File: src/rtl/mips_pkg.sv
// Shared MIPS decode definitions: opcodes, ALU op codes and the per-lane control bundle.
// Pure types/constants, no timing or backpressure of its own.
package mips_pkg;

  localparam logic [5:0] OP_RTYPE = 6'b000000;
  localparam logic [5:0] OP_ADDI  = 6'b001000;
  localparam logic [5:0] OP_ANDI  = 6'b001100;
  localparam logic [5:0] OP_ORI   = 6'b001101;
  localparam logic [5:0] OP_SLTI  = 6'b001010;
  localparam logic [5:0] OP_LW    = 6'b100011;
  localparam logic [5:0] OP_SW    = 6'b101011;
  localparam logic [5:0] OP_BEQ   = 6'b000100;
  localparam logic [5:0] OP_BNE   = 6'b000101;
  localparam logic [5:0] OP_J     = 6'b000010;
  localparam logic [5:0] OP_JAL   = 6'b000011;

  localparam logic [2:0] ALU_R   = 3'b000;
  localparam logic [2:0] ALU_ADD = 3'b001;
  localparam logic [2:0] ALU_SUB = 3'b010;
  localparam logic [2:0] ALU_AND = 3'b011;
  localparam logic [2:0] ALU_OR  = 3'b100;
  localparam logic [2:0] ALU_SLT = 3'b101;

  typedef struct packed {
    logic       regwrite;
    logic       regdst;
    logic       alusrc;
    logic       branchbeq;
    logic       branchneq;
    logic       memwrite;
    logic       memtoreg;
    logic       jump;
    logic       jumplink;
    logic       userd1;
    logic       userd2;
    logic [2:0] aluop;
  } ctrl_t;

  localparam int CTRL_BITS = $bits(ctrl_t);

  // flags are regwrite..userd2 in struct order
  function automatic ctrl_t mk_ctrl(input logic [10:0] flags, input logic [2:0] aluop);
    return ctrl_t'({flags, aluop});
  endfunction

endpackage

File: src/rtl/decode_stage_if.sv
// Fetch-group input and decoded-issue output handshakes of the decode stage.
// master drives the group and the downstream accept; slave is the decode stage.
interface decode_stage_if #(
  parameter int LANES  = 2,
  parameter int CTRL_W = 14
);
  logic                    in_valid;
  logic                    in_ready;
  logic [LANES*32-1:0]     in_instr;
  logic [LANES-1:0]        in_mask;
  logic                    out_valid;
  logic                    out_ready;
  logic [LANES*CTRL_W-1:0] out_ctrl;
  logic [LANES-1:0]        out_mask;
  logic [LANES-1:0]        out_illegal;
  logic [LANES*32-1:0]     out_instr;

  modport master (
    output in_valid, in_instr, in_mask, out_ready,
    input  in_ready, out_valid, out_ctrl, out_mask, out_illegal, out_instr
  );

  modport slave (
    input  in_valid, in_instr, in_mask, out_ready,
    output in_ready, out_valid, out_ctrl, out_mask, out_illegal, out_instr
  );
endinterface

File: src/rtl/lane_decode.sv
// Combinational single-lane decode: opcode -> control bundle, illegal flag, dest and sources.
// Zero latency, no handshake.
module lane_decode
  import mips_pkg::*;
(
  input  logic [31:11] instr_hi,
  output ctrl_t        ctrl,
  output logic         illegal,
  output logic [4:0]   dest,
  output logic         dest_vld,
  output logic [4:0]   src1,
  output logic         src1_vld,
  output logic [4:0]   src2,
  output logic         src2_vld
);
  logic [5:0] opcode;
  logic [4:0] rs, rt, rd;

  assign opcode = instr_hi[31:26];
  assign rs     = instr_hi[25:21];
  assign rt     = instr_hi[20:16];
  assign rd     = instr_hi[15:11];

  always_comb begin
    ctrl    = '0;
    illegal = 1'b0;
    case (opcode)
      OP_RTYPE: ctrl = mk_ctrl(11'b1_100_000_00_11, ALU_R);
      OP_ADDI:  ctrl = mk_ctrl(11'b1_010_000_00_10, ALU_ADD);
      OP_ANDI:  ctrl = mk_ctrl(11'b1_010_000_00_10, ALU_AND);
      OP_ORI:   ctrl = mk_ctrl(11'b1_010_000_00_10, ALU_OR);
      OP_SLTI:  ctrl = mk_ctrl(11'b1_010_000_00_10, ALU_SLT);
      OP_LW:    ctrl = mk_ctrl(11'b1_010_001_00_11, ALU_ADD);
      OP_SW:    ctrl = mk_ctrl(11'b0_010_010_00_11, ALU_ADD);
      OP_BEQ:   ctrl = mk_ctrl(11'b0_001_000_00_11, ALU_SUB);
      OP_BNE:   ctrl = mk_ctrl(11'b0_000_100_00_11, ALU_SUB);
      OP_J:     ctrl = mk_ctrl(11'b0_010_000_10_00, ALU_ADD);
      OP_JAL:   ctrl = mk_ctrl(11'b1_010_000_11_00, ALU_ADD);
      default:  illegal = 1'b1;
    endcase
  end

  always_comb begin
    if (ctrl.jumplink)    dest = 5'd31;
    else if (ctrl.regdst) dest = rd;
    else                  dest = rt;
  end

  // writes to $0 never create a hazard
  assign dest_vld = ctrl.regwrite && (dest != 5'd0);
  assign src1     = rs;
  assign src1_vld = ctrl.userd1;
  assign src2     = rt;
  assign src2_vld = ctrl.userd2;

endmodule

File: src/rtl/decode_stage.sv
// Multi-lane decode: holds one fetch group, issues the oldest hazard-free prefix each cycle.
// One cycle accept-to-issue; a RAW split stalls the input until the residual lanes drain.
module decode_stage
  import mips_pkg::*;
#(
  parameter int LANES  = 2,
  parameter int CTRL_W = 14
) (
  input  logic           clk,
  input  logic           rst_n,
  input  logic           flush,
  decode_stage_if.slave  bus
);
  logic [LANES*32-1:0] h_q;
  logic [LANES-1:0]    p_q;

  ctrl_t            lane_ctrl [LANES];
  logic [4:0]       dst [LANES];
  logic [4:0]       s1  [LANES];
  logic [4:0]       s2  [LANES];
  logic [LANES-1:0] lane_ill, dvld, s1v, s2v;
  logic [LANES-1:0] conflict, issued;
  logic             blocked;
  logic             accept;

  for (genvar g = 0; g < LANES; g++) begin : g_lane
    lane_decode u_lane (
      .instr_hi (h_q[g*32+11 +: 21]),
      .ctrl     (lane_ctrl[g]),
      .illegal  (lane_ill[g]),
      .dest     (dst[g]),
      .dest_vld (dvld[g]),
      .src1     (s1[g]),
      .src1_vld (s1v[g]),
      .src2     (s2[g]),
      .src2_vld (s2v[g])
    );
  end

  // Only still-pending older lanes can hazard; issued ones have left the group.
  always_comb begin
    conflict = '0;
    issued   = '0;
    blocked  = 1'b0;
    for (int k = 0; k < LANES; k++) begin
      for (int j = 0; j < LANES; j++) begin
        if (j < k && p_q[j] && dvld[j] &&
            ((s1v[k] && dst[j] == s1[k]) || (s2v[k] && dst[j] == s2[k])))
          conflict[k] = 1'b1;
      end
      if (p_q[k] && conflict[k]) blocked = 1'b1;
      issued[k] = p_q[k] && !blocked;
    end
  end

  always_comb begin
    bus.out_ctrl    = '0;
    bus.out_illegal = '0;
    for (int l = 0; l < LANES; l++) begin
      if (issued[l]) begin
        bus.out_ctrl[l*CTRL_W +: CTRL_W] = CTRL_W'(lane_ctrl[l]);
        bus.out_illegal[l]               = lane_ill[l];
      end
    end
  end

  assign bus.out_valid = |p_q;
  assign bus.out_mask  = issued;
  assign bus.out_instr = h_q;
  assign bus.in_ready  = !flush &&
                         ((p_q == '0) || (bus.out_ready && ((p_q & ~issued) == '0)));
  assign accept        = bus.in_valid && bus.in_ready;

  always_ff @(posedge clk or negedge rst_n) begin
    if (!rst_n) begin
      h_q <= '0;
      p_q <= '0;
    end else if (flush) begin
      p_q <= '0;
    end else if (accept) begin
      h_q <= bus.in_instr;
      p_q <= bus.in_mask;
    end else if (bus.out_valid && bus.out_ready) begin
      p_q <= p_q & ~issued;
    end
  end

endmodule

File: src/flat_wrapper.sv
// flat-port wrapper written by rule: the top's interface ports become plain ports
module decode_stage_flat import mips_pkg::*;
#(
  parameter int LANES  = 2,
  parameter int CTRL_W = 14
)
  (clk, rst_n, flush, bus_in_valid, bus_in_instr, bus_in_mask, bus_out_ready, bus_in_ready, bus_out_valid, bus_out_ctrl, bus_out_mask, bus_out_illegal, bus_out_instr);
  decode_stage_if #(.LANES(LANES), .CTRL_W(CTRL_W)) bus_i ();
  input  logic clk;
  input  logic rst_n;
  input  logic flush;
  input wire logic [$bits(bus_i.in_valid)-1:0] bus_in_valid;
  input wire logic [$bits(bus_i.in_instr)-1:0] bus_in_instr;
  input wire logic [$bits(bus_i.in_mask)-1:0] bus_in_mask;
  input wire logic [$bits(bus_i.out_ready)-1:0] bus_out_ready;
  output wire logic [$bits(bus_i.in_ready)-1:0] bus_in_ready;
  output wire logic [$bits(bus_i.out_valid)-1:0] bus_out_valid;
  output wire logic [$bits(bus_i.out_ctrl)-1:0] bus_out_ctrl;
  output wire logic [$bits(bus_i.out_mask)-1:0] bus_out_mask;
  output wire logic [$bits(bus_i.out_illegal)-1:0] bus_out_illegal;
  output wire logic [$bits(bus_i.out_instr)-1:0] bus_out_instr;
  assign bus_i.in_valid = bus_in_valid;
  assign bus_i.in_instr = bus_in_instr;
  assign bus_i.in_mask = bus_in_mask;
  assign bus_i.out_ready = bus_out_ready;
  assign bus_in_ready = bus_i.in_ready;
  assign bus_out_valid = bus_i.out_valid;
  assign bus_out_ctrl = bus_i.out_ctrl;
  assign bus_out_mask = bus_i.out_mask;
  assign bus_out_illegal = bus_i.out_illegal;
  assign bus_out_instr = bus_i.out_instr;
  decode_stage #(.LANES(LANES), .CTRL_W(CTRL_W)) u_core (.clk(clk), .rst_n(rst_n), .flush(flush), .bus(bus_i));
endmodule
File: config.mk
export PLATFORM = asap7
export DESIGN_NAME = decode_stage_flat
export DESIGN_NICKNAME = d
export VERILOG_FILES = /design/src/rtl/mips_pkg.sv /design/src/rtl/decode_stage_if.sv /design/src/rtl/lane_decode.sv /design/src/rtl/decode_stage.sv /design/src/flat_wrapper.sv
export SDC_FILE = /design/constraint.sdc
export NUM_CORES = 1
export LEC_CHECK = 0
export CAP_MARGIN = 20
export CORE_ASPECT_RATIO = 0.5
export CORE_UTILIZATION = 65
export CORNER = TC
export CTS_BUF_LIST = BUFx4_ASAP7_75t_R
export DETAILED_ROUTE_END_ITERATION = 8
export DONT_BUFFER_PORTS = 1
export GPL_ROUTABILITY_DRIVEN = 0
export PLACE_DENSITY_LB_ADDON = 0.1
export SLEW_MARGIN = 20
export SYNTH_ARGS = -nofsm -noshare
export SYNTH_HDL_FRONTEND = slang
export SYNTH_SLANG_ARGS = --single-unit
File: constraint.sdc
# times in ps, capacitances in fF
create_clock -name clk -period 517 [get_ports clk]
set_input_delay 103.4 -clock clk [delete_from_list [all_inputs] [get_ports clk]]
set_output_delay 103.4 -clock clk [all_outputs]
set_load 5 [all_outputs]
# --- Word-level counts from Yosys, hierarchy flattened ---
# Cells that the tools add are included.
word_totals:
  wordCells: 67
  out_inout_bits: 98
  regBits: 66
  inputBits: 71
classes:
  bitwise: 3
  n_reduce_logical: 25
  n_eq_ne: 22
  n_mux: 15
ops:
  columns: ["operator", "count"]
  rows:
  - ["$pmux 14 s11", 2]
  - ["$eq 6x4->1 const B", 8]
  - ["$mux 14", 2]
  - ["$eq 6x2->1 const B", 4]
  - ["$eq 6x3->1 const B", 4]
  - ["$eq 6x6->1 const B", 4]
  - ["$reduce_or 11->1", 2]
  - ["$logic_not 6->1", 2]
  - ["$logic_and 1x1->1", 11]
  - ["$eq 5x5->1", 2]
  - ["$mux 5", 2]
  - ["$mux 1", 6]
  - ["$mux 2", 3]
  - ["$reduce_bool 5->1", 1]
  - ["$logic_not 2->1", 2]
  - ["$reduce_bool 3->1", 1]
  - ["$and 2x2->2", 1]
  - ["$logic_not 1->1", 2]
  - ["$logic_or 1x1->1", 2]
  - ["$not 2->2", 1]
  - ["$reduce_and 2->1", 1]
  - ["$reduce_or 2->1", 1]
  - ["$not 1->1", 1]

# --- Depth between registers and ports, before layout ---
# Gate-level depths: netlist (run 1).
logic_depth:
  word_depth: 22
  ltp_mapped: 13
  depth_no_buf: 8

# --- By module ---
# A second synthesis (run 1) with hierarchy kept.
unflattened:
  hier_cells: 518
  area_unflattened_um2: 66.310
by_module_without_submodules:
  columns: ["mod", "seq_area_each_um2", "n_inst", "area_per_inst_um2", "cells_each"]
  rows:
  - ["decode_stage", 25.019, 1, 50.986, 352]
  - ["lane_decode (u_core.g_lane[0].u_lane)", 0.000, 1, 7.742, 85]
  - ["lane_decode (u_core.g_lane[1].u_lane)", 0.000, 1, 7.582, 81]

# --- Worst setup path after synthesis (run 1) ---
# OpenSTA, ideal clock, no wires.
synth_path:
  kind: "register to output"
  from: "register u_core.h_q[28] (netlist: u_core.bus.out_instr[28])"
  to: "output port bus_in_ready"
  required_ps: 413.6
  setup_slack_ps: 0.0
  n_path_buf: 3
  t_arrival_ps: 413.6
  stages_incl_launch_ff: 12
  path_cell_list: "DFFASRHQNx1 -> BUFx6f -> INVx2 -> OR4x1 -> AOI211x1 -> OR4x2 -> OA21x2 -> OA211x2 -> BUFx6f -> BUFx6f -> OR3x1 -> INVx1"
synth_between:
  elab_chain_len: 19
  elab_cells_between_ends: 34
  classes_between: "12 x eq/ne; 5 x mux; 2 x bitwise; 15 x reduce/logical"
synth_lines:
  columns: ["element", "line", "source"]
  rows:
  - ["start, declared", "decode_stage.sv:14", "logic [LANES*32-1:0] h_q;"]
  - ["start signal, assigned", "decode_stage.sv:81", "h_q <= bus.in_instr;"]
  - ["$eq 6x2->1, or another cell as far along", "lane_decode.sv:27", "case (opcode)"]
  - ["$pmux 14 s11 *", "lane_decode.sv:27", null]
  - ["$mux 5", "lane_decode.sv:45", "else if (ctrl.regdst) dest = rd;"]
  - ["$mux 5", "lane_decode.sv:44", "if (ctrl.jumplink) dest = 5'd31;"]
  - ["$eq 5x5->1 or $reduce_bool 5->1 (tied branches)", "decode_stage.sv:48, lane_decode.sv:50", null]
  - ["$logic_and 1x1->1 (on tied branches)", "decode_stage.sv:48, lane_decode.sv:50", null]
  - ["$logic_or 1x1->1 or $logic_and 1x1->1 (tied branches)", "decode_stage.sv:48, decode_stage.sv:47", null]
  - ["$logic_and 1x1->1 *", "decode_stage.sv:47", "if (j < k && p_q[j] && dvld[j] &&"]
  - ["(+3 left out)", null, null]
  - ["$logic_not 1->1 *", "decode_stage.sv:52", "issued[k] = p_q[k] && !blocked;"]
  - ["$logic_and 1x1->1 *", "decode_stage.sv:52", null]
  - ["$not 2->2 *", "decode_stage.sv:71", "((p_q == '0) || (bus.out_ready && ((p_q & ~issued) == '0)));"]
  - ["$and 2x2->2 *", "decode_stage.sv:71", null]
  - ["$logic_not 2->1 *", "decode_stage.sv:71", null]
  - ["$logic_and 1x1->1 *", "decode_stage.sv:71", null]
  - ["$logic_or 1x1->1 *", "decode_stage.sv:71", null]
  - ["$logic_and 1x1->1 *", "decode_stage.sv:70", "assign bus.in_ready = !flush &&"]
  - ["end, declared", "flat_wrapper.sv:16", "output wire logic [$bits(bus_i.in_ready)-1:0] bus_in_ready;"]
# Every way passes the cells marked *; elsewhere a longest branch is shown, timed or not.

# --- Worst setup path in the final report (run 1) ---
layout_path:
  from: "register u_core.h_q[30] (netlist: u_core.bus.out_instr[30])"
  to: "output port bus_out_ctrl[17]"
layout_between:
  elab_chain_len: 14
  elab_cells_between_ends: 29
  classes_between: "12 x eq/ne; 6 x mux; 11 x reduce/logical"
layout_lines:
  columns: ["element", "line", "source"]
  rows:
  - ["$eq 6x2->1, or another cell as far along", "lane_decode.sv:27", null]
  - ["$pmux 14 s11 *", "lane_decode.sv:27", null]
  - ["$mux 5", "lane_decode.sv:45", null]
  - ["$mux 5", "lane_decode.sv:44", null]
  - ["$eq 5x5->1 or $reduce_bool 5->1 (tied branches)", "decode_stage.sv:48, lane_decode.sv:50", null]
  - ["$logic_and 1x1->1 (on tied branches)", "decode_stage.sv:48, lane_decode.sv:50", null]
  - ["$logic_or 1x1->1 or $logic_and 1x1->1 (tied branches)", "decode_stage.sv:48, decode_stage.sv:47", null]
  - ["$logic_and 1x1->1 *", "decode_stage.sv:47", null]
  - ["$mux 1 *", "decode_stage.sv:47", null]
  - ["$logic_and 1x1->1 *", "decode_stage.sv:51", "if (p_q[k] && conflict[k]) blocked = 1'b1;"]
  - ["$mux 1 *", "decode_stage.sv:51", null]
  - ["$logic_not 1->1 *", "decode_stage.sv:52", null]
  - ["$logic_and 1x1->1 *", "decode_stage.sv:52", null]
  - ["$mux 14 *", "decode_stage.sv:60", "if (issued[l]) begin"]
  - ["end, declared", "flat_wrapper.sv:18", "output wire logic [$bits(bus_i.out_ctrl)-1:0] bus_out_ctrl;"]
# Marks and branches as above.

==> results of run 1 <==
## cells in the final DEF (no fill, tap or decap), types with 2 or more instances in the layout
cell and instances:
AND2x2 10, AND2x4 6, AND3x1 12, AND3x2 5, AND4x1 7, AND4x2 5, AND5x1 5, AND5x2 2
AO21x1 12, AO222x2 2, AO22x1 6, AO32x1 4, AO33x2 2, AOI211x1 3, AOI21x1 5, AOI22x1 3
BUFx3 37, BUFx4 9, BUFx6f 11, DFFASRHQNx1 66, INVx1 65, INVx2 4, INVx3 3, INVx4 3
NAND2x1 5, NAND2x2 2, NOR2x1 6, NOR2x2 4, NOR3x1 2, OA211x2 8, OA21x2 72, OAI21x1 3
OR2x2 3, OR3x1 72, OR4x1 2, TIEHIx1 66, XNOR2x2 3
## synth_stat cells (all sizes together)
cell       instances  share of area
DFFASRHQN         66           0.42
AO22               6          0.013
NAND2              7          0.011
OR5                1         0.0019
AO21              12          0.017
AO32               4         0.0077
AO221              1         0.0024
AO33               2         0.0048
AO222              2         0.0058
NAND3              1         0.0027
OA33               1         0.0024
OA21              72           0.12
AOI211             3         0.0087
OA222              1         0.0029
BUF               35          0.062
NOR2               9          0.014
XNOR2              4          0.011
AND4              12          0.020
AOI22              3         0.0073
OR2                3         0.0044
AND5               7          0.014
AND3              17          0.025
OA211              8          0.015
INV               71          0.053
TIEHI              1        0.00073
AND2              16          0.025
OAI21              3         0.0058
OR4                3         0.0053
AOI21              5         0.0097
OR3               72           0.10
NOR3               2         0.0053
## state kept, by name (all words and copies together) (netlist names)
signal / flops
u_core.bus.out_instr: 64
u_core.p_q: 2
## metrics by stage
step / util / TNS (ps)
after detailed placement: 0.7291 / 0
after global placement: 0.7291 / 0
final: 0.7762 / -194.0
after floorplan: - / 0
after global routing: 0.7762 / -359.7
after CTS: 0.7613 / -194.0
## logic make-up after synthesis
logic type | count (synthesis)
AO/OA/AOI/OAI | 123
XOR/XNOR | 4
buffers and inverters | 106
flip-flops | 66
other | 1
AND/OR/NAND/NOR | 150
## routing by layer
metal,up-vias,GRT usage,routed length [um]
M5,2,0.04858,99
M3,585,0.2140,604
M4,95,0.07839,292
M2,2498,0.2843,456
M7,-,0,0
M1,1675,-,-
M6,2,0,0
## power breakdown
part	switching [mW]	internal [mW]
combinational	0.126	0.0788
clock	0.0585	0.0369
sequential	0.0197	0.165
total	0.205	0.281
## repair_timing
action                                  CTS  global route
gates cloned                              1             0
endpoints found under the setup margin   17            17
gates resized for setup                  18            12
setup buffers                             6             7
pin swaps                                 6            11
## how the worst max path moves through the flow
stage	start	cells past startpoint	to	slack [ps]
5_1_grt	u_core.bus.out_instr[30]$_DFFE_PN0P_	9	bus_out_ctrl[17]	-30
2_1_floorplan	u_core.bus.out_instr[28]$_DFFE_PN0P_	11	bus_in_ready	1
6_report	u_core.bus.out_instr[30]$_DFFE_PN0P_	9	bus_out_ctrl[17]	-20
3_5_place_dp	u_core.bus.out_instr[31]$_DFFE_PN0P_	9	bus_out_ctrl[17]	3
4_1_cts	u_core.bus.out_instr[26]$_DFFE_PN0P_	9	bus_out_ctrl[17]	-20
3_3_place_gp	u_core.bus.out_instr[30]$_DFFE_PN0P_	9	bus_out_ctrl[17]	7
## final cells by class
cell class,count,share of cell area
tap,48,0.02053
sequential,66,0.3670
tie,66,0.04234
inverter,71,0.04769
timing repair buffer,48,0.07100
clock buffer,9,0.01347
clock inverter,6,0.007699
multi-input combinational,278,0.4303
==> impl_results.md, run 1 <==
* Status: finished with violations
* Failing checks: setup timing
* RSZ-0062 raised after global routing: true
* Crit path required time at 414 ps
* Slew @ Worst Pin at 171.2 ps
* Final hold slack at 12.46 ps
* Hold Vio Cnt, Final at 0
* Placed cell count at 563
* Worst hold path type: primary input to async pin
* Final std cells w/o fill at 592
* Io pins at 169
* Multi-input logic area at 29.34 um2
* Die ar. at 137.6 um2
* Power density cells at 7120 nW/um2
* Critical Path Source Type: flip-flop
* Num rows at 24
* 1st-pass router iterations at 4
* Drc violations at 0
* Synth warn at 1
* Simple-Gate Fraction of Synth Area at 0.2332
* Congestion Overflow GR at 0
* # port buffers at 0
* Maximum root-to-sink buffer count at 2
* Post-Layout Inst Area at 68.18 um2
* Worst Path Arrival at 434 ps
* CTS tree: done
* Leakage power at 51.13 nW
* Cells on worst reg2reg path at 11
* Avg WL per Cell at 2.454 um
* Crit path capture type: output pin
* Clock Skew at 3.958 ps
* Clock slew at reported path FFs at 24 ps
* Ant diodes at 0
* WL final at 1453 um
* Total vias in the final route at 4857
* Initial Utilization at 0.6863
* Maximum Capacitance Violations at 0
* Crit-path cells: AND4x2, BUFx6f, AND3x1, OR3x1, AND4x1, AND4x1, OA21x2, NOR2x2, OA211x2
* CP max FO at 8
* Xor/xnor share of the synthesized area at 0.01089
* Main combinational cell family by area after synthesis: simple AND/OR/NAND/NOR gates
* Hold-fix buffers at CTS at 0
* Origin of the critical flop-to-flop path: u_core.bus.out_instr[27]$_DFFE_PN0P_
* First-pass GRT wire length at 2184 um
* Fillers at 483
* Final Max Slew Viols at 0
* Complex-gate fraction of the synthesized area at 0.2254
* Gate Count Post-Synth at 450
* Post-route ant nets at 0
* Worst path buffer plus inverter count at 1
* Worst vdd ir at 0.001895 V
* Vias/cell at 8.204
* Worst slack at placement at 3.199 ps
* Final min period at 537.4 ps
* Vias in the first global route at 4203
* Post-DP HPWL at 1073 um
* Layout area overhead at 13.11%
* CTS HTree Levels at 3
* Post-Syn Area at 60.27 um2
* Max_slew headroom at 0.4649
* Worst Slack Setup Final at -20.43 ps
* Initial DRC count at 162
* Core box area at 87.83 um2
* Placed Area at 64.04 um2
* Crit path top cell by count: AND4x1
* Die Ht at 8.809 um
* Sequential cell area at 25.02 um2
* FMAX at 1861 MHz
* Final period util at 1.040
* Kind of critical path: flip-flop to output pin
* Delay-heaviest family, CP: simple AND/OR/NAND/NOR gates
* CP peak stage delay at 65 ps
* Die W at 15.62 um
* CTS Sinks at 66
* Reg-to-reg endpoint: u_core.bus.out_instr[35]$_DFFE_PN0P_
* Worst skew pair latency at 63 ps
* FF+latch count, synth at 66
* Slack of the worst reg-to-reg path at 71 ps
* Seq/Total Area, Yosys at 0.4151
* CP max stage cell: DFFASRHQNx1
* Cell variety after synth at 43
* Synth Area per Inst at 0.1339 um2
* Share of layout cells above drive strength 1 at 0.3603
* Adder-cell share of the synthesized area at 0
* Largest net degree at the start of global routing at 67
* Overall Power at 0.4854 mW
* Clock root buffer master: BUFx4
* Num CTS Buffers at 9
* Total track usage at 0.1258
* Nets@finish at 611
* Final setup fails at 15
Power figures use the tool's default switching activity.
==> run 2, diff against run 1 <==
--- a/config.mk
+++ b/config.mk
@@ -14,6 +14,7 @@
 export DONT_BUFFER_PORTS = 1
 export GPL_ROUTABILITY_DRIVEN = 0
 export PLACE_DENSITY_LB_ADDON = 0.1
+export RECOVER_POWER = 50
 export SLEW_MARGIN = 20
 export SYNTH_ARGS = -nofsm -noshare
 export SYNTH_HDL_FRONTEND = slang
==> impl_results.md, run 2 (synthesis gave the netlist of run 1 again) <==
* Status: finished with violations
* Failing checks: setup timing
* Num rows at 24
* Io pins at 169
* CTS Sinks at 66
* Largest net degree at the start of global routing at 67
* Seq pwr share at 0.380
* Slew @ Worst Pin at 171.2 ps
* Max_slew headroom at 0.4649
* Avg WL per Cell at 2.454 um
* Combinational group share of total power at 0.423
* Worst Path Arrival at 434 ps
* Final setup fails at 15
* Maximum root-to-sink buffer count at 2
* Kind of critical path: flip-flop to output pin
* Critical Path Source Type: flip-flop
* Crit path required time at 414 ps
* Leakage power at 51.09 nW
* Sw Ratio at 0.4218
* Die W at 15.62 um
* Post-route ant nets at 0
* RSZ-0062 raised after global routing: true
* FMAX at 1861 MHz
* Layout area overhead at 13.09%
* M2 GRT Util at 0.2843
* First-pass GRT wire length at 2184 um
* Worst slack at placement at 3.199 ps
* M4 wire len at 292 um
* 1st-pass router iterations at 4
* Clock slew at reported path FFs at 24 ps
* Placed cell count at 563
* Clk pwr share at 0.197
* Final period util at 1.040
* # port buffers at 0
* Hold Vio Cnt, Final at 0
* Commonest non-fill, non-tap cells in the layout: OA21x2, OR3x1, INVx1, DFFASRHQNx1, TIEHIx1
* Final Max Slew Viols at 0
* Final min period at 537.4 ps
* Worst Slack Setup Final at -20.43 ps
* Maximum Capacitance Violations at 0
* Core box area at 87.83 um2
* Initial Utilization at 0.6863
* Worst skew pair latency at 63 ps
* Congestion Overflow GR at 0
* Total track usage at 0.1258
* Multi-input logic area at 29.34 um2
* Vias/cell at 8.204
* Drc violations at 0
* Grt M3 use at 0.2140
* Overall Power at 0.4854 mW
* CP max FO at 8
* Num CTS Buffers at 9
* Clock Skew at 3.958 ps
* Nets@finish at 611
* Initial DRC count at 162
* CTS tree: done
* Total vias in the final route at 4857
* Worst vdd ir at 0.001894 V
* Die ar. at 137.6 um2
* CTS HTree Levels at 3
* Sequential cell area at 25.02 um2
* Share of layout cells above drive strength 1 at 0.3585
* Clock root buffer master: BUFx4
* Final std cells w/o fill at 592
* Post-DP HPWL at 1073 um
* WL final at 1453 um
* GRT busiest layer: M2
* DR WL M3 at 604 um
* Post-route setup TNS at -194.1 ps
* Vias in the first global route at 4203
* Die Ht at 8.809 um
* Ant diodes at 0
* GRT M4 Usage at 0.07839
* Largest register FFs at 64
* DRT M2 WL at 456 um
* Worst hold path type: primary input to async pin
* Fillers at 482
* P_sw at 0.2047 mW
* Power density cells at 7121 nW/um2
* Int Power at 0.2806 mW
* Crit path capture type: output pin
==> run 2: critical path, stage by stage, from the launching register on <==
cell and delay (ps):
DFFASRHQNx1 65, AND4x2 54, BUFx6f 25, AND3x1 29, OR3x1 21, AND4x1 29
AND4x1 34, OA21x2 32, NOR2x2 21, OA211x2 58
==> run 2: path summary, 6_finish.rpt <==
check | depth (start not counted) | to | from | slack, ps
max | 9 | bus_out_ctrl[17] | u_core.bus.out_instr[30]$_DFFE_PN0P_ | -20
min | 0 | u_core.bus.out_instr[44]$_DFFE_PN0P_ | rst_n | 12
max reg2reg | 11 | u_core.bus.out_instr[35]$_DFFE_PN0P_ | u_core.bus.out_instr[27]$_DFFE_PN0P_ | 71
min reg2reg | 2 | u_core.bus.out_instr[3]$_DFFE_PN0P_ | u_core.bus.out_instr[3]$_DFFE_PN0P_ | 94
max in group asynchronous | 0 | u_core.bus.out_instr[31]$_DFFE_PN0P_ | rst_n | 479
min in group clk | 1 | u_core.p_q[0]$_DFFE_PN0P_ | bus_in_mask[0] | 42
==> run 2: power by group through the flow <==
stage	registers (mW)	logic [mW]	clock network [mW]
final	0.185	0.205	0.0955
after global routing	0.186	0.211	0.100
after CTS	0.184	0.197	0.0952
after detailed placement	0.188	0.193	0
after global placement	0.187	0.192	0
after floorplan	0.182	0.174	0
==> run 2: layer usage <==
layer | share of wire | vias up
M1 | - | 1675
M2 | 0.31 | 2498
M3 | 0.42 | 585
M4 | 0.20 | 95
M5 | 0.068 | 2
M6 | 0 | 2
M7 | 0 | -
==> run 2: repair_timing <==
item                                    CTS  global route
pin swaps                                 6            11
resized for setup                        18            12
setup buffers                             6             7
endpoints found under the hold margin     0             0
cloned                                    1             0
endpoints found under the setup margin   17            17
hold buffers                              0             0
==> run 2: through the flow <==
step / hold slack [ps] / instance area (um2) / util
floorplan: 82.24 / 63.12 / -
global placement: 83.35 / 64.04 / 0.7291
detailed placement: 83.23 / 64.04 / 0.7291
CTS: 12.03 / 66.86 / 0.7613
global route: 8.430 / 68.16 / 0.7761
finish: 12.46 / 68.16 / 0.7761
==> run 2: cell type report <==
cell class / instances / share of cell area
multi-input cells: 278 / 0.4304
flip-flops and latches: 66 / 0.3671
repair buffers: 48 / 0.07102
inverters: 71 / 0.04749
tie cells: 66 / 0.04235
well taps: 48 / 0.02053
clock buffers: 9 / 0.01348
clock inverters: 6 / 0.007701
==> run 3, diff against run 2 <==
--- a/config.mk
+++ b/config.mk
@@ -7,9 +7,10 @@
 export LEC_CHECK = 0
 export CAP_MARGIN = 20
 export CORE_ASPECT_RATIO = 0.5
-export CORE_UTILIZATION = 65
+export CORE_UTILIZATION = 59
 export CORNER = TC
-export CTS_BUF_LIST = BUFx4_ASAP7_75t_R
+export CTS_BUF_LIST = BUFx8_ASAP7_75t_R
+export CTS_CLUSTER_SIZE = 12
 export DETAILED_ROUTE_END_ITERATION = 8
 export DONT_BUFFER_PORTS = 1
 export GPL_ROUTABILITY_DRIVEN = 0
==> constraint.sdc (replaced) <==
# times in ps, capacitances in fF
create_clock -name clk -period 430 [get_ports clk]
set_input_delay 86 -clock clk [delete_from_list [all_inputs] [get_ports clk]]
set_output_delay 86 -clock clk [all_outputs]
set_load 5 [all_outputs]
==> impl_results.md, run 3 (synthesis gave the netlist of run 1 again) <==
* Initial DRC count at 80
* Die ar. at 149.0 um2
* Die W at 16.29 um
* P_sw at 0.2561 mW
* Clock Skew at 2.656 ps
* Num rows at 26
* Kind of critical path: flip-flop to output pin
* Overall Power at 0.6463 mW
* Reg-to-reg endpoint: u_core.bus.out_instr[36]$_DFFE_PN0P_
* Crit-path cells: AND4x2, BUFx6f, NAND2x2, AO33x2, NOR3x1, AND5x2, OA21x2, NOR2x2, BUFx6f, AND3x4
* # port buffers at 0
* M4 wire len at 243 um
* First-pass GRT wire length at 2290 um
* Nets@finish at 650
* Leakage power at 59.29 nW
* Layout area overhead at 22.08%
* CP max FO at 7
* Total vias in the final route at 5086
* Worst Path Arrival at 418 ps
* Worst Slack Setup Final at -73.98 ps
* Clock root buffer master: BUFx8
* Hold Vio Cnt, Final at 0
* Power density cells at 8783 nW/um2
* Placed Area at 69.72 um2
* Max_slew headroom at 0.6581
* CP max stage cell: DFFASRHQNx1
* CP peak stage delay at 62 ps
* Post-route ant nets at 0
* Maximum Capacitance Violations at 0
* Slew @ Worst Pin at 109.4 ps
* Slack of the worst reg-to-reg path at 6 ps
* CTS HTree Levels at 3
* Largest net degree at the start of global routing at 67
* Initial Utilization at 0.6023
* Vias in the first global route at 4490
* Clock slew at reported path FFs at 15 ps
* Cells on worst reg2reg path at 12
* Final setup fails at 17
* Status: finished with violations
* DR WL M3 at 647 um
* Largest register FFs at 64
* Worst skew pair latency at 53 ps
* Final period util at 1.172
* Avg WL per Cell at 2.365 um
* Clk pwr share at 0.236
* Placed cell count at 610
* Commonest non-fill, non-tap cells in the layout: OA21x2, OR3x1, BUFx3
* Post-Layout Inst Area at 73.59 um2
* Seq pwr share at 0.338
* CTS Sinks at 66
* Total track usage at 0.1194
* 1st-pass router iterations at 4
* Drc violations at 0
* Final Max Slew Viols at 0
* Worst hold path type: primary input to async pin
* Post-DP HPWL at 1118 um
* WL final at 1504 um
* CTS tree: done
* Crit path required time at 344 ps
* Io pins at 169
* Sw Ratio at 0.3962
* Crit path capture type: output pin
* DRT M2 WL at 520 um
* Final std cells w/o fill at 636
* Critical Path Source Type: flip-flop
* Ant diodes at 0
* Int Power at 0.3902 mW
* Core box area at 100.1 um2
* FMAX at 1984 MHz
* Worst vdd ir at 0.003189 V
* Crit path top cell by count: BUFx6f
* Final min period at 504.0 ps
* Num CTS Buffers at 9
* Congestion Overflow GR at 0
* Share of layout cells above drive strength 1 at 0.4075
* Origin of the critical flop-to-flop path: u_core.bus.out_instr[26]$_DFFE_PN0P_
* Die Ht at 9.147 um
* Maximum root-to-sink buffer count at 2
* Final hold slack at 7.963 ps
* Worst slack at placement at -19.14 ps
* Failing checks: setup timing
* Vias/cell at 7.997
* RSZ-0062 raised after global routing: true
* Combinational group share of total power at 0.426
[run 3: area by class of cell]
cell class / instances / area [um2]
multi-input combinational: 278 / 29.87
tap: 52 / 1.516
sequential: 66 / 25.02
clock buffer: 9 / 1.575
inverter: 71 / 3.310
timing repair buffer: 87 / 8.850
tie: 66 / 2.887
clock inverter: 7 / 0.5540
fill: 516 / 26.49
[run 3: worst max path at each step]
stage                                    startpoint          endpoint  cells past startpoint
6_report       u_core.bus.out_instr[28]$_DFFE_PN0P_  bus_out_ctrl[26]                     10
5_1_grt        u_core.bus.out_instr[28]$_DFFE_PN0P_  bus_out_ctrl[20]                     10
4_1_cts        u_core.bus.out_instr[29]$_DFFE_PN0P_  bus_out_ctrl[17]                      9
3_5_place_dp   u_core.bus.out_instr[29]$_DFFE_PN0P_  bus_out_ctrl[17]                      9
3_3_place_gp   u_core.bus.out_instr[31]$_DFFE_PN0P_  bus_out_ctrl[17]                      9
2_1_floorplan  u_core.bus.out_instr[27]$_DFFE_PN0P_      bus_in_ready                     11
[run 3: what timing repair did]
item                                    4_1_cts  5_1_grt
gates resized for setup                       6        7
gates cloned                                  1        1
pin swaps                                     7       13
setup buffers                                 9        0
hold buffers                                  0        0
endpoints found under the setup margin       17       60
[run 3: power groups by stage]
stage	Sequential, mW	Combinational (mW)	Clock [mW]
global placement	0.221	0.263	0
finish	0.218	0.276	0.152
detailed placement	0.222	0.264	0
CTS	0.218	0.271	0.153
floorplan	0.219	0.212	0
global route	0.220	0.284	0.159
[run 3: stage by stage]
step / util / setup TNS, ps
after global placement: 0.6967 / -162.4
after floorplan: - / -332.6
after detailed placement: 0.6967 / -196.7
final: 0.7353 / -1138
after global routing: 0.7353 / -1275
after CTS: 0.7297 / -1091
[run 3: critical path, delay by kind of cell (launching register included)]
kind            cells  cell delay [ps]
simple gates        6              172
compound gates      2               70
flops               1               62
buf+inv             2               55
[run 3: routing by layer]
layer	track usage	part of all wire	up-vias
M7	0	0	-
M6	0	0	0
M5	0.04320	0.061	2
M4	0.06276	0.16	122
M3	0.2084	0.43	485
M2	0.2772	0.35	2723
M1	-	-	1754
